File: src/rtl/lcd_pkg.sv
// Shared definitions for the HD44780 LCD sequencer: bus addresses, FSM
// states, the queued-entry layout and the power-on init command ROM.
package lcd_pkg;

    localparam logic [31:0] LCD_DATA_ADDR = 32'h0000_F000;
    localparam logic [31:0] LCD_CMD_ADDR  = 32'h0000_F001;
    localparam logic [31:0] LCD_STAT_ADDR = 32'h0000_F002;

    typedef enum logic [2:0] {
        ST_INIT_WAIT = 3'd0,
        ST_INIT_LOAD = 3'd1,
        ST_IDLE      = 3'd2,
        ST_SETUP     = 3'd3,
        ST_PULSE     = 3'd4,
        ST_HOLD      = 3'd5,
        ST_WAIT      = 3'd6
    } lcd_state_t;

    typedef struct packed {
        logic       rs;
        logic [7:0] data;
    } lcd_entry_t;

    // Function set 8-bit/2-line, display on, entry mode increment, clear.
    localparam int unsigned INIT_LEN = 4;
    localparam logic [3:0][7:0] INIT_ROM = {8'h01, 8'h06, 8'h0C, 8'h38};

    function automatic int unsigned max2(input int unsigned a, input int unsigned b);
        return (a > b) ? a : b;
    endfunction

    // Clear display (0x01) and return home (0x02/0x03) need the long wait.
    function automatic logic is_long_cmd(input lcd_entry_t e);
        return !e.rs && (e.data[7:2] == 6'b0);
    endfunction

endpackage

File: src/rtl/lcd_fifo.sv
// Small synchronous FIFO holding pending LCD writes. Head entry is visible
// on pop_data without a read latency; pushes while full are dropped.
module lcd_fifo
    import lcd_pkg::*;
#(
    parameter int unsigned DEPTH = 4
) (
    input  logic                       clk,
    input  logic                       rst,
    input  logic                       push,
    input  lcd_entry_t                 push_data,
    input  logic                       pop,
    output lcd_entry_t                 pop_data,
    output logic                       full,
    output logic                       empty,
    output logic [$clog2(DEPTH):0]     count
);

    localparam int unsigned AW = $clog2(DEPTH);

    lcd_entry_t       mem [DEPTH];
    logic [AW-1:0]    wr_ptr;
    logic [AW-1:0]    rd_ptr;
    logic [AW:0]      cnt;
    logic             push_ok;
    logic             pop_ok;

    // Acceptance is judged on the pre-pop occupancy, so a full FIFO drops a
    // push even when the same cycle pops.
    assign full    = (cnt == (AW + 1)'(DEPTH));
    assign empty   = (cnt == '0);
    assign count   = cnt;
    assign push_ok = push && !full;
    assign pop_ok  = pop && !empty;
    assign pop_data = mem[rd_ptr];

    // Storage array, written at the tail.
    always_ff @(posedge clk) begin
        if (push_ok) begin
            mem[wr_ptr] <= push_data;
        end
    end

    // Pointers wrap naturally; occupancy tracks push/pop balance.
    always_ff @(posedge clk) begin
        if (rst) begin
            wr_ptr <= '0;
            rd_ptr <= '0;
            cnt    <= '0;
        end else begin
            if (push_ok) begin
                wr_ptr <= wr_ptr + 1'b1;
            end
            if (pop_ok) begin
                rd_ptr <= rd_ptr + 1'b1;
            end
            case ({push_ok, pop_ok})
                2'b10:   cnt <= cnt + 1'b1;
                2'b01:   cnt <= cnt - 1'b1;
                default: cnt <= cnt;
            endcase
        end
    end

endmodule

File: src/rtl/lcd_sequencer.sv
// Memory-mapped HD44780 controller. CPU character/command writes are queued
// and replayed as timed RS/E/DATA cycles; the power-on init sequence runs
// first after every reset.
module lcd_sequencer
    import lcd_pkg::*;
#(
    parameter int unsigned FIFO_DEPTH = 4,
    parameter int unsigned T_SETUP    = 2,
    parameter int unsigned T_PULSE    = 12,
    parameter int unsigned T_HOLD     = 2,
    parameter int unsigned T_SHORT    = 2000,
    parameter int unsigned T_LONG     = 82000,
    parameter int unsigned T_POWERUP  = 750000
) (
    input  logic        clk,
    input  logic        rst,
    input  logic [31:0] addr,
    input  logic [15:0] write,
    input  logic        we,
    input  logic        re,
    output logic [15:0] read,
    output logic [10:0] lcdPins,
    output logic        busy
);

    localparam int unsigned CNT_MAX = max2(max2(max2(T_SETUP, T_PULSE), max2(T_HOLD, T_SHORT)),
                                           max2(T_LONG, T_POWERUP));
    localparam int unsigned CW = $clog2(CNT_MAX + 1);

    localparam logic [CW-1:0] SETUP_LD     = CW'(T_SETUP - 1);
    localparam logic [CW-1:0] PULSE_LD     = CW'(T_PULSE - 1);
    localparam logic [CW-1:0] HOLD_LD      = CW'(T_HOLD - 1);
    localparam logic [CW-1:0] SHORT_LD     = CW'(T_SHORT - 1);
    localparam logic [CW-1:0] LONG_LD      = CW'(T_LONG - 1);
    localparam logic [CW-1:0] POWERUP_LAST = CW'(T_POWERUP - 1);

    lcd_state_t                    state;
    logic [CW-1:0]                 cnt;
    lcd_entry_t                    cur;
    logic [2:0]                    init_idx;
    logic                          init_done;
    logic                          overflow;

    logic                          sel_data;
    logic                          sel_cmd;
    logic                          sel_stat;
    logic                          push;
    lcd_entry_t                    push_entry;
    logic                          pop;
    lcd_entry_t                    fifo_head;
    logic                          fifo_full;
    logic                          fifo_empty;
    logic [$clog2(FIFO_DEPTH):0]   fifo_count;
    logic                          unused_bits;

    assign sel_data   = we && (addr == LCD_DATA_ADDR);
    assign sel_cmd    = we && (addr == LCD_CMD_ADDR);
    assign sel_stat   = we && (addr == LCD_STAT_ADDR);
    assign push       = sel_data || sel_cmd;
    assign push_entry = '{rs: sel_data, data: write[7:0]};
    assign pop        = (state == ST_IDLE) && !fifo_empty;

    // re carries no side effects here; reads decode purely from addr.
    assign unused_bits = &{1'b0, re, write[15:8]};

    lcd_fifo #(
        .DEPTH (FIFO_DEPTH)
    ) u_fifo (
        .clk       (clk),
        .rst       (rst),
        .push      (push),
        .push_data (push_entry),
        .pop       (pop),
        .pop_data  (fifo_head),
        .full      (fifo_full),
        .empty     (fifo_empty),
        .count     (fifo_count)
    );

    // Sticky overflow: set by a dropped push, cleared by a status write.
    always_ff @(posedge clk) begin
        if (rst) begin
            overflow <= 1'b0;
        end else if (sel_stat) begin
            overflow <= 1'b0;
        end else if (push && fifo_full) begin
            overflow <= 1'b1;
        end
    end

    // Bus cycle sequencer. Timed states load cnt with N-1 on entry and exit
    // at zero. INIT_WAIT is entered from reset with cnt at 0, so it counts
    // up to T_POWERUP-1 instead; every other state counts down.
    always_ff @(posedge clk) begin
        if (rst) begin
            state     <= ST_INIT_WAIT;
            cnt       <= '0;
            cur       <= '0;
            init_idx  <= '0;
            init_done <= 1'b0;
        end else begin
            case (state)
                ST_INIT_WAIT: begin
                    if (cnt == POWERUP_LAST) begin
                        state <= ST_INIT_LOAD;
                        cnt   <= '0;
                    end else begin
                        cnt <= cnt + 1'b1;
                    end
                end
                ST_INIT_LOAD: begin
                    cur      <= '{rs: 1'b0, data: INIT_ROM[init_idx[1:0]]};
                    init_idx <= init_idx + 1'b1;
                    state    <= ST_SETUP;
                    cnt      <= SETUP_LD;
                end
                ST_IDLE: begin
                    if (!fifo_empty) begin
                        cur   <= fifo_head;
                        state <= ST_SETUP;
                        cnt   <= SETUP_LD;
                    end
                end
                ST_SETUP: begin
                    if (cnt == '0) begin
                        state <= ST_PULSE;
                        cnt   <= PULSE_LD;
                    end else begin
                        cnt <= cnt - 1'b1;
                    end
                end
                ST_PULSE: begin
                    if (cnt == '0) begin
                        state <= ST_HOLD;
                        cnt   <= HOLD_LD;
                    end else begin
                        cnt <= cnt - 1'b1;
                    end
                end
                ST_HOLD: begin
                    if (cnt == '0) begin
                        state <= ST_WAIT;
                        cnt   <= is_long_cmd(cur) ? LONG_LD : SHORT_LD;
                    end else begin
                        cnt <= cnt - 1'b1;
                    end
                end
                ST_WAIT: begin
                    if (cnt == '0) begin
                        if (init_done) begin
                            state <= ST_IDLE;
                        end else if (init_idx == 3'(INIT_LEN)) begin
                            init_done <= 1'b1;
                            state     <= ST_IDLE;
                        end else begin
                            state <= ST_INIT_LOAD;
                        end
                    end else begin
                        cnt <= cnt - 1'b1;
                    end
                end
                default: begin
                    state <= ST_IDLE;
                    cnt   <= '0;
                end
            endcase
        end
    end

    assign lcdPins = {(state == ST_PULSE), 1'b0, cur.rs, cur.data};
    assign busy    = (state != ST_IDLE) || (fifo_count != '0) || !init_done;
    assign read    = (addr == LCD_STAT_ADDR) ? {13'b0, overflow, fifo_full, busy} : '0;

endmodule

File: config.mk
export PLATFORM = asap7
export DESIGN_NAME = lcd_sequencer
export DESIGN_NICKNAME = d
export VERILOG_FILES = /design/src/rtl/lcd_pkg.sv /design/src/rtl/lcd_fifo.sv /design/src/rtl/lcd_sequencer.sv
export SDC_FILE = /design/constraint.sdc
export NUM_CORES = 1
export LEC_CHECK = 0
export BUFFER_PORTS_ARGS = -buffer_cell BUFx4_ASAP7_75t_R
export CORE_MARGIN = 2
export CORE_UTILIZATION = 33
export CORNER = BC
export CTS_CLUSTER_SIZE = 14
export DETAILED_ROUTE_END_ITERATION = 16
export GPL_TIMING_DRIVEN = 0
export HOLD_SLACK_MARGIN = 3.0
export SYNTH_ARGS = -nofsm -noshare
export SYNTH_HDL_FRONTEND = slang
export SYNTH_SLANG_ARGS = --single-unit
export TNS_END_PERCENT = 1
File: constraint.sdc
# times in ps, capacitances in fF
create_clock -name clk -period 470 [get_ports clk]
set_input_delay 141 -clock clk [delete_from_list [all_inputs] [get_ports clk]]
set_output_delay 141 -clock clk [all_outputs]
set_load 1 [all_outputs]
==> results of run 1 <==
layer usage:
metal  vias up  share of wire, %  track usage, %
M1        2361                 -               -
M2        3244                38           12.56
M3         309                50           11.95
M4          70               8.3           2.233
M5           0               4.0           1.381
M6           0                 0               0
M7           -                 0               0
state kept, by name (all words and copies together) (netlist names), named ones only:
signal / flops
init_done: 1
u_fifo.rd_ptr: 2
u_fifo.mem: 36
cnt: 20
u_fifo.wr_ptr: 2
overflow: 1
state: 3
lcdPins: 9
u_fifo.count: 3
init_idx: 3
synthesized netlist by cell type:
master / instances
XOR2x2_ASAP7_75t_R: 10
OR2x2_ASAP7_75t_R: 16
AO21x1_ASAP7_75t_R: 27
AO221x1_ASAP7_75t_R: 9
OR3x1_ASAP7_75t_R: 23
AND5x1_ASAP7_75t_R: 3
DFFHQNx1_ASAP7_75t_R: 82
INVx1_ASAP7_75t_R: 57
AND2x2_ASAP7_75t_R: 22
OA21x2_ASAP7_75t_R: 47
BUFx6f_ASAP7_75t_R: 3
AOI21x1_ASAP7_75t_R: 7
AOI211x1_ASAP7_75t_R: 4
BUFx3_ASAP7_75t_R: 7
AO22x1_ASAP7_75t_R: 2
AO31x2_ASAP7_75t_R: 2
AOI221x1_ASAP7_75t_R: 1
AOI22x1_ASAP7_75t_R: 4
NOR2x1_ASAP7_75t_R: 12
NAND3x1_ASAP7_75t_R: 6
OR4x1_ASAP7_75t_R: 24
OA31x2_ASAP7_75t_R: 2
OAI21x1_ASAP7_75t_R: 18
XNOR2x2_ASAP7_75t_R: 14
TIELOx1_ASAP7_75t_R: 1
OR5x1_ASAP7_75t_R: 10
AO32x2_ASAP7_75t_R: 1
OA211x2_ASAP7_75t_R: 25
AND3x1_ASAP7_75t_R: 23
OR3x2_ASAP7_75t_R: 2
BUFx2_ASAP7_75t_R: 56
AO32x1_ASAP7_75t_R: 14
NAND2x1_ASAP7_75t_R: 76
AND4x1_ASAP7_75t_R: 23
area by class of cell:
type / instances / area share, %
inverters: 57 / 2.819
multi-input cells: 427 / 50.98
clock buffers: 9 / 1.038
plain buffers: 66 / 5.802
tie cells: 14 / 0.6923
well taps: 110 / 3.626
repair buffers: 55 / 6.346
flip-flops and latches: 82 / 27.03
clock inverters: 7 / 1.665
cells in the final DEF (no fill, tap or decap), types with 9 or more instances in the layout:
master                instances
OA21x2_ASAP7_75t_R           47
OR3x1_ASAP7_75t_R            23
AO221x1_ASAP7_75t_R           9
AO32x1_ASAP7_75t_R           14
AO21x1_ASAP7_75t_R           27
NOR2x1_ASAP7_75t_R           12
AND3x1_ASAP7_75t_R           23
OA211x2_ASAP7_75t_R          25
OR4x1_ASAP7_75t_R            24
XNOR2x2_ASAP7_75t_R          14
OR5x1_ASAP7_75t_R            10
BUFx2_ASAP7_75t_R            56
TIELOx1_ASAP7_75t_R          14
XOR2x2_ASAP7_75t_R           10
BUFx4_ASAP7_75t_R            64
OAI21x1_ASAP7_75t_R          18
INVx1_ASAP7_75t_R            57
NAND2x1_ASAP7_75t_R          76
AND2x2_ASAP7_75t_R           22
DFFHQNx1_ASAP7_75t_R         82
OR2x2_ASAP7_75t_R            16
AND4x1_ASAP7_75t_R           23
where the power goes:
group          switching, uW  leakage [uW]  internal, uW  total [uW]
Combinational            356        0.0483           346         702
Sequential              19.7        0.0120           321         340
Clock                    119       0.00139          61.5         180
Total                    494        0.0617           728        1220
worst register-to-register path: stages (launching register included):
cell and delay (ps):
DFFHQNx1_ASAP7_75t_R 38, BUFx2_ASAP7_75t_R 24, AND3x1_ASAP7_75t_R 35, AND4x1_ASAP7_75t_R 42
AO31x2_ASAP7_75t_R 32, BUFx2_ASAP7_75t_R 28, NOR2x1_ASAP7_75t_R 30, AO32x2_ASAP7_75t_R 37
cell families (layout without fill, tap and decap cells):
kind of cell	Yosys count	after routing	share of synthesized area, %
AOI/OAI and AO/OA	163	163	24.42
xor gates and xnor gates	24	24	5.020
buffers and inverters	123	194	9.945
DFF	82	82	31.18
other	1	14	0.05705
and+or+nand+nor	240	240	29.38
worst paths after layout:
| kind | from | end | cells past startpoint |
|---|---|---|---|
| hold reg to reg | overflow | overflow | 1 |
| setup reg to reg | u_fifo.count[0] | cnt[19] | 7 |
| setup / recovery | addr[20] | read[2] | 8 |
| hold / removal | overflow | overflow | 1 |
per-stage QoR:
stage | power (uW) | cell area, um^2 | hold slack, ps | util, %
3_5_place_dp | 1049 | 86.07 | 39.40 | 38.19
5_1_grt | 1263 | 88.46 | 42.08 | 39.26
3_3_place_gp | 1044 | 86.07 | 39.23 | 38.19
4_1_cts | 1221 | 88.46 | 39.74 | 39.26
6_report | 1223 | 88.46 | 39.56 | 39.26
2_1_floorplan | 948.5 | 77.24 | 37.90 | -
==> reports/metrics.yaml, run 1 <==
run_status: "completed"
fp.coreArea_um2: 225.3
worstPathCellList: "BUFx4, OR4x1, OR5x1, OR4x1, NOR2x1, AND3x1, AND2x2, BUFx4"
dp_worst_setup_slack_ps: 6.476
leak_pwr_uw: 0.06171
hpwl_um: 1375
timing.max_slew.rel_slack_pct: 85.18
drtIter0Drc: 137
max_cap_violations: 0
grt_pass1_vias: 5390
h-tree-depth: 3
synth.lib_cells_used.distinct: 34
slowest_cell_on_the_critical_path: "OR4x1_ASAP7_75t_R"
peak_supply_drop_mv: 4.069
final_cell_count_no_fill: 827
route.detailed.vias_per_inst: 7.236
bufs_and_invs_on_worst_path: 2
tightest_slew_ps: 47.42
place_congestion: 0.5436
rows: 55
period_needed_ps: 462.6
wirelength_um: 1809
num-nets-final: 764
io_pins: 80
timing_hold_violations_final: 0
drive_gt1_share_pct: 38.77
grt_start_max_net_pins: 18
fin_setup_tns_ps: 0
chip_width_um: 19.24
routedWlPerCell_um: 2.187
layout.area.seq_um2: 23.91
mapped_cell_area_um2: 76.68
grt_pass1_wl_um: 2770
global_route.overflow_total: 0
synth.yosys.seq_area_share_pct: 31.18
dp.cells: 811
setup_repair_after_global_routing_missed_its_margin: "no"
post_synth.cell_area_avg_um2: 0.1211
cts_tree: "done"
timing.critical_path.from_type: "input pin"
m3_length_um: 905
holdBufCountCts: 0
postRouteAntennaNets: 0
worstSetupEndpointType: "output pin"
die-area_um2: 370.3
cts.repair_timing.setup_buffer_count: 0
port_buffers: 55
cp_slowest_stage_delay_ps: 34
worst-path-max-fanout: 4
die_h_um: 19.24
timing.reg2reg.setup_slack_ps: 206
m2_length_um: 680
crit_arrival_ps: 322
clkLatencyLatePin_ps: 52
vias: 5984
worst-setup-path-type: "in2out"
power.density_mw_per_mm2: 13820
synth.yosys.warnings: 1
area_growth_syn_to_layout_pct: 15.36
finalSetupViolations: 0
worst_path_dominant_cell_family: "simple AND/OR/NAND/NOR gates"
initial_utilization_pct: 34.03
final_min_period_over_clock_period_pct: 98.42
synth_area_leaders: "DFFHQNx1_ASAP7_75t_R, NAND2x1_ASAP7_75t_R, OA21x2_ASAP7_75t_R"
layout.filler_cells: 1117
n_antenna_cell: 0
drc_errors: 0
cts.path.max_buffers: 2
post-synth-top-area-cell: "DFFHQNx1_ASAP7_75t_R"
worstPathRequired_ps: 329
number_of_cts_inserted_buffers: 9
ctsResizeCount: 0
ys_ff_latch: 82
dr_wl_m4_um: 150
cts_sinks: 82
yosysTopAreaCellShare_pct: 31.18
cts.reportedPaths.clkPinSlew_ps: 22
finalMaxSlewViolations: 0
worst_clock_skew_on_the_final_layout_ps: 4.297
combined_area_of_the_multi_input_logic_cells_um2: 45.10
gate_count_after_technology_mapping: 633
timing.fmax_ghz: 2.162
timing.final.ws_setup_ps: 7.431
globalRouteTotalUtil_pct: 5.803
cts_root_buffer: "BUFx4_ASAP7_75t_R"
firstDrtPassIters: 4
worst_hold_path_type: "reg2reg"
Power figures use the tool's default switching activity.
==> run 2: changes to the inputs <==
--- a/config.mk
+++ b/config.mk
@@ -5,6 +5,7 @@
 export SDC_FILE = /design/constraint.sdc
 export NUM_CORES = 1
 export LEC_CHECK = 0
+export ABC_AREA = 1
 export BUFFER_PORTS_ARGS = -buffer_cell BUFx4_ASAP7_75t_R
 export CORE_MARGIN = 2
 export CORE_UTILIZATION = 33
==> run 2 against run 1 <==
Clock-buffer cell count unchanged. Critical path depth up 1. Synthesized cell count increased by 13%. Register-to-register slack improved by 5 ps. Global-route usage decreased by 0.44 points. Largest cell class unchanged.
==> reports/metrics.yaml, run 2 <==
run_status: "completed"  # unchanged
ys_async_sr_fraction_pct: 0  # unchanged
grt_pass1_wl_um: 2723  # was 2770 um
peak_supply_drop_mv: 3.420  # was 4.069 mV
crit_arrival_ps: 283  # was 322 ps
largest_register: "u_fifo.mem"  # unchanged
drc_errors: 0  # unchanged
final_min_period_over_clock_period_pct: 90.13  # was 98.42%
n_antenna_cell: 0  # unchanged
synth.lib_cells_used.distinct: 38  # was 34
worst_hold_path_type: "reg2reg"  # unchanged
holdBufCountCts: 0  # unchanged
timing.max_slew.rel_slack_pct: 79.31  # was 85.18%
timing.critical_path.from_type: "input pin"  # unchanged
ff2ff_path_depth: 10  # was 7
max_cap_violations: 0  # unchanged
die_h_um: 19.87  # was 19.24 um
postRouteAntennaNets: 0  # unchanged
fp.coreArea_um2: 246.9  # was 225.3 um^2
mapped_cell_area_um2: 83.09  # was 76.68 um^2
place_congestion: 0.5371  # was 0.5436
power.density_mw_per_mm2: 9303  # was 13820 mW/mm^2
globalRouteTotalUtil_pct: 5.358  # was 5.803%
dp.cells: 899  # was 811
synth_area_leaders: "DFFHQNx1_ASAP7_75t_R, AO21x1_ASAP7_75t_R, NOR2x1_ASAP7_75t_R"  # was DFFHQNx1_ASAP7_75t_R, NAND2x1_ASAP7_75t_R, OA21x2_ASAP7_75t_R
post-synth-top-area-cell: "DFFHQNx1_ASAP7_75t_R"  # unchanged
ctsResizeCount: 0  # unchanged
die-area_um2: 394.7  # was 370.3 um^2
ys_dominant_reg_cell: "DFFHQNx1_ASAP7_75t_R"  # unchanged
setup_repair_after_global_routing_missed_its_margin: "no"  # unchanged
grt_pass1_vias: 5343  # was 5390
ys_ff_latch: 82  # unchanged
global_route.overflow_total: 0  # unchanged
post-synth-top-count-cell: "AO21x1_ASAP7_75t_R"  # was DFFHQNx1_ASAP7_75t_R
most-common-layout-cells: "AO21x1_ASAP7_75t_R, INVx1_ASAP7_75t_R, DFFHQNx1_ASAP7_75t_R, NOR2x1_ASAP7_75t_R, NAND2x1_ASAP7_75t_R"  # was DFFHQNx1_ASAP7_75t_R, NAND2x1_ASAP7_75t_R, BUFx4_ASAP7_75t_R, INVx1_ASAP7_75t_R, BUFx2_ASAP7_75t_R
timing.reg2reg.setup_slack_ps: 211  # was 206 ps
crit_path_start: "addr[30]"  # was addr[20]
clkLatencyLatePin_ps: 51  # was 52 ps
timing.fmax_ghz: 2.361  # was 2.162 GHz
fin_setup_tns_ps: 0  # unchanged
finalMaxSlewViolations: 0  # unchanged
layout.filler_cells: 1243  # was 1117
combined_area_of_the_multi_input_logic_cells_um2: 50.48  # was 45.10 um^2
grt_start_max_net_pins: 19  # was 18
hpwl_um: 1358  # was 1375 um
routedWlPerCell_um: 1.863  # was 2.187 um
cts_tree: "done"  # unchanged
final_common_cell: "AO21x1_ASAP7_75t_R"  # was DFFHQNx1_ASAP7_75t_R
h-tree-depth: 3  # unchanged
synth.yosys.seq_area_share_pct: 28.78  # was 31.18%
worst_clock_skew_on_the_final_layout_ps: 4.400  # was 4.297 ps
port_buffers: 56  # was 55
setup.worst_path.end: "read[1]"  # was read[2]
wirelength_um: 1705  # was 1809 um
worst-path-max-fanout: 5  # was 4
layout.area.seq_um2: 23.91  # unchanged
largest_register_ffs: 36  # unchanged
initial_utilization_pct: 33.65  # was 34.03%
yosysTopAreaCellShare_pct: 28.78  # was 31.18%
synth_top_cells_by_count: "AO21x1_ASAP7_75t_R, INVx1_ASAP7_75t_R, DFFHQNx1_ASAP7_75t_R, NOR2x1_ASAP7_75t_R, NAND2x1_ASAP7_75t_R"  # was DFFHQNx1_ASAP7_75t_R, NAND2x1_ASAP7_75t_R, INVx1_ASAP7_75t_R, BUFx2_ASAP7_75t_R, OA21x2_ASAP7_75t_R
final_cell_count_no_fill: 915  # was 827
post_synth.cell_area_avg_um2: 0.1164  # was 0.1211 um^2
drtIter0Drc: 132  # was 137
cts.reportedPaths.clkPinSlew_ps: 23  # was 22 ps
route.detailed.vias_per_inst: 6.338  # was 7.236
cts_root_buffer: "BUFx4_ASAP7_75t_R"  # unchanged
vias: 5799  # was 5984
whs_ps: 43.43  # was 39.56 ps
gate_count_after_technology_mapping: 714  # was 633
tightest_slew_ps: 66.22  # was 47.42 ps
synth.yosys.warnings: 1  # unchanged
finalSetupViolations: 0  # unchanged
num-nets-final: 846  # was 764
worst-setup-path-type: "in2out"  # unchanged
worstSetupEndpointType: "output pin"  # unchanged
number_of_cts_inserted_buffers: 9  # unchanged
chip_width_um: 19.87  # was 19.24 um
r2r-end: "cnt[19]"  # unchanged
timing_hold_violations_final: 0  # unchanged
leak_pwr_uw: 0.06621  # was 0.06171 uW
firstDrtPassIters: 4  # unchanged
r2r-start: "cnt[10]"  # was u_fifo.count[0]
io_pins: 80  # unchanged
worstPathRequired_ps: 329  # about the same
period_needed_ps: 423.6  # was 462.6 ps
drive_gt1_share_pct: 26.28  # was 38.77%
area_growth_syn_to_layout_pct: 14.30  # was 15.36%
cts.repair_timing.setup_buffer_count: 0  # unchanged
cts.path.max_buffers: 2  # unchanged
cts_sinks: 82  # unchanged
rows: 58  # was 55
==> run 2: cell count changes in the layout (fill, tap and decap cells not counted), sizes merged, moves of 16 or more <==
| cell | change |
|---|---|
| NOR2 | +66 |
| OR3 | -21 |
| INV | +38 |
| OA211 | -25 |
| AOI21 | +38 |
| BUF | -19 |
| OR4 | -22 |
| OA21 | -26 |
| AO21 | +70 |
| AND4 | -16 |
| OAI21 | +34 |
==> run 2: worst min-delay path by stage <==
stage / to / cells after the start / slack [ps] / from
floorplan: overflow / 1 / 41 / overflow
global placement: overflow / 1 / 42 / overflow
detailed placement: overflow / 1 / 42 / overflow
CTS: overflow / 1 / 43 / overflow
global route: u_fifo.mem[1][1] / 2 / 46 / u_fifo.mem[1][1]
finish: overflow / 1 / 43 / overflow
==> run 2: layer usage <==
layer  global-route usage (%)  share of wire (%)  wire length, um  vias to the layer above
M6                          0                  0                0                        0
M1                          -                  -                -                     2460
M4                      2.214                8.1              138                       48
M5                      1.010                2.5               42                        0
M2                      11.57                 40              686                     3057
M3                      11.16                 49              838                      234
M7                          0                  0                0                        -
==> run 2: worst max-delay path, stage by stage <==
cell,delay (ps)
BUFx4_ASAP7_75t_R,15
NOR2x1_ASAP7_75t_R,8
NAND2x1_ASAP7_75t_R,10
NOR2x1_ASAP7_75t_R,16
NAND2x2_ASAP7_75t_R,20
INVx1_ASAP7_75t_R,13
AND3x1_ASAP7_75t_R,21
AND2x2_ASAP7_75t_R,18
BUFx4_ASAP7_75t_R,18
==> run 2: layout make-up <==
class	instances	area share (%)
timing repair buffer	56	6.018
clock buffer	9	0.9671
tap	116	3.562
inverter	94	4.498
multi-input combinational	491	53.15
clock inverter	7	1.366
sequential	82	25.18
buffer	46	4.621
tie	14	0.6448
==> run 2: cell families after synthesis <==
group | share of synthesized area (%)
buffers and inverters | 10.42
xor gates and xnor gates | 3.088
AOI/OAI and AO/OA | 28.55
other | 0.05264
and+or+nand+nor | 29.11
DFF | 28.78
==> run 2: power breakdown <==
part	internal (uW)	switching, uW	leakage [uW]
logic	172	215	0.0518
registers	293	17.0	0.0129
clock network	63.3	123	0.00149
total	528	355	0.0662
==> run 2: per-stage QoR <==
step	area, um^2	setup WS (ps)	power [uW]	util (%)
final	94.97	46.38	883.6	38.46
after global routing	94.97	36.05	914.2	38.46
after CTS	94.97	44.13	889.2	38.46
after detailed placement	92.76	44.32	710.1	37.57
after global placement	92.76	44.35	709.9	37.57
after floorplan	83.66	87.59	650.9	-
==> run 3: changes to the inputs <==
--- a/config.mk
+++ b/config.mk
@@ -14,6 +14,7 @@
 export DETAILED_ROUTE_END_ITERATION = 16
 export GPL_TIMING_DRIVEN = 0
 export HOLD_SLACK_MARGIN = 3.0
+export PLACE_DENSITY = 0.51
 export SYNTH_ARGS = -nofsm -noshare
 export SYNTH_HDL_FRONTEND = slang
 export SYNTH_SLANG_ARGS = --single-unit
==> run 3 against run 2 <==
Hold slack is essentially flat. Clock power is essentially flat. Worst setup slack lost 1.5 ps. Sequential share of layout area is the same. Critical path depth is the same. Routed wire length grew 8.6%. Die area is the same. First-iteration DRC count shrank 11%. Largest power group unchanged. Non-clock buffer count is the same. Cell count is the same. Maximum frequency shrank 0.35%. Critical path type unchanged. Critical endpoint unchanged. Clock-buffer cell count is the same.
==> reports/metrics.yaml, run 3 (synthesis gave the netlist of run 2 again) <==
postRouteAntennaNets: 0  # unchanged
timing.fmax_ghz: 2.352  # was 2.361 GHz
layout.area.seq_um2: 23.91  # unchanged
ff2ff_path_depth: 10  # unchanged
r2r-start: "cnt[10]"  # unchanged
worst-setup-path-type: "in2out"  # unchanged
finalSetupViolations: 0  # unchanged
global_route.overflow_total: 0  # unchanged
final_common_cell: "AO21x1_ASAP7_75t_R"  # unchanged
m2_length_um: 746  # was 686 um
cts_sinks: 82  # unchanged
die_h_um: 19.87  # unchanged
r2r-end: "cnt[19]"  # unchanged
cts.path.max_buffers: 2  # unchanged
hpwl_um: 1463  # was 1358 um
area_growth_syn_to_layout_pct: 14.30  # unchanged
fin_setup_tns_ps: 0  # unchanged
global_route.usage.m4_pct: 2.224  # was 2.214%
route.detailed.vias_per_inst: 6.485  # was 6.338
dp_worst_setup_slack_ps: 43.46  # was 44.32 ps
setup.worst_path.end: "read[1]"  # unchanged
finalMaxSlewViolations: 0  # unchanged
initial_utilization_pct: 33.65  # unchanged
n_antenna_cell: 0  # unchanged
holdBufCountCts: 0  # unchanged
cts_tree: "done"  # unchanged
place_congestion: 0.5438  # was 0.5371
number_of_cts_inserted_buffers: 9  # unchanged
ctsResizeCount: 0  # unchanged
m3_length_um: 903  # was 838 um
final_cell_count_no_fill: 915  # unchanged
routedWlPerCell_um: 2.024  # was 1.863 um
worst_clock_skew_on_the_final_layout_ps: 4.674  # was 4.400 ps
crit_arrival_ps: 284  # was 283 ps
dp.cells: 899  # unchanged
timing.hold.worst.start: "overflow"  # unchanged
combined_area_of_the_multi_input_logic_cells_um2: 50.48  # unchanged
setup_repair_after_global_routing_missed_its_margin: "no"  # unchanged
h-tree-depth: 3  # unchanged
most-common-layout-cells: "AO21x1_ASAP7_75t_R, INVx1_ASAP7_75t_R, DFFHQNx1_ASAP7_75t_R, NOR2x1_ASAP7_75t_R, NAND2x1_ASAP7_75t_R"  # unchanged
rows: 58  # unchanged
worstPathRequired_ps: 329  # about the same
period_needed_ps: 425.1  # was 423.6 ps
grt_start_max_net_pins: 19  # unchanged
global_route.usage.m2_pct: 12.65  # was 11.57%
fp.coreArea_um2: 246.9  # unchanged
drc_errors: 0  # unchanged
peak_supply_drop_mv: 3.081  # was 3.420 mV
io_pins: 80  # unchanged
gr-max-usage-layer: "M2"  # unchanged
vias: 5934  # was 5799
drtIter0Drc: 118  # was 132
timing.reg2reg.setup_slack_ps: 209  # was 211 ps
drive_gt1_share_pct: 26.28  # unchanged
worst-path-max-fanout: 5  # unchanged
chip_width_um: 19.87  # unchanged
timing.critical_path.from_type: "input pin"  # unchanged
crit_path_start: "addr[30]"  # unchanged
run_status: "completed"  # unchanged
largest_register: "u_fifo.mem"  # unchanged
grt_pass1_wl_um: 2941  # was 2723 um
tightest_slew_ps: 64.44  # was 66.22 ps
worstSetupEndpointType: "output pin"  # unchanged
power.density_mw_per_mm2: 9358  # was 9303 mW/mm^2
cts_root_buffer: "BUFx4_ASAP7_75t_R"  # unchanged
wirelength_um: 1852  # was 1705 um
final_min_period_over_clock_period_pct: 90.45  # was 90.13%
grt_pass1_vias: 5762  # was 5343
finalPower_uw: 888.7  # was 883.6 uW
timing.final.ws_setup_ps: 44.88  # was 46.38 ps
globalRouteTotalUtil_pct: 5.800  # was 5.358%
largest_register_ffs: 36  # unchanged
leak_pwr_uw: 0.06621  # unchanged
timing.max_slew.rel_slack_pct: 79.86  # was 79.31%
worst_hold_path_type: "reg2reg"  # unchanged
dr_wl_m4_um: 152  # was 138 um
port_buffers: 56  # unchanged
fraction_of_m3_tracks_used_by_global_routing_pct: 11.99  # was 11.16%
clkLatencyLatePin_ps: 52  # was 51 ps
cts.repair_timing.setup_buffer_count: 0  # unchanged
layout.filler_cells: 1221  # was 1243
max_cap_violations: 0  # unchanged
cts.reportedPaths.clkPinSlew_ps: 23  # about the same
num-nets-final: 846  # unchanged
die-area_um2: 394.7  # unchanged
firstDrtPassIters: 3  # was 4
timing_hold_violations_final: 0  # unchanged
-- run 3: cell counts in the layout (fill, tap and decap cells not counted) --
Identical to the previous run, type by type.
-- run 3: cell type report --
cell class                      instances  share of cell area, %
Buffer                                 46                  4.621
Sequential cell                        82                  25.18
Multi-Input combinational cell        491                  53.15
Tap cell                              116                  3.562
Tie cell                               14                 0.6448
Clock buffer                            9                 0.9671
Clock inverter                          7                  1.366
Inverter                               94                  4.498
Timing Repair Buffer                   56                  6.018
-- run 3: critical path: stages --
cell and delay [ps]:
BUFx4_ASAP7_75t_R 15, NOR2x1_ASAP7_75t_R 9, NAND2x1_ASAP7_75t_R 11, NOR2x1_ASAP7_75t_R 16, NAND2x2_ASAP7_75t_R 20, INVx1_ASAP7_75t_R 13, AND3x1_ASAP7_75t_R 21, AND2x2_ASAP7_75t_R 19
BUFx4_ASAP7_75t_R 18
-- run 3: where the power goes --
part	leakage [uW]	internal, uW	switching (uW)	total, uW
logic	0.0518	172	218	390
registers	0.0129	293	17.1	310
clock network	0.00149	63.3	126	189
total	0.0662	528	360	889
-- run 3: routing by layer --
| layer | share of wire [%] | up-vias |
|---|---|---|
| M5 | 2.6 | 0 |
| M4 | 8.2 | 47 |
| M3 | 49 | 240 |
| M2 | 40 | 3187 |
| M6 | 0 | 0 |
| M7 | 0 | - |
| M1 | - | 2460 |
-- run 3: metrics by stage --
stage	cell area, um^2	hold WS (ps)	utilization, %
3_3_place_gp	92.76	43.01	37.57
4_1_cts	94.97	43.63	38.46
3_5_place_dp	92.76	42.75	37.57
6_report	94.97	43.40	38.46
2_1_floorplan	83.66	40.72	-
5_1_grt	94.97	44.24	38.46
-- run 3: worst min path at each step --
stage / endpoint / slack (ps) / cells after the start
after floorplan: overflow / 41 / 1
after global placement: overflow / 43 / 1
after detailed placement: overflow / 43 / 1
after CTS: overflow / 44 / 1
after global routing: overflow / 44 / 1
final: overflow / 43 / 1
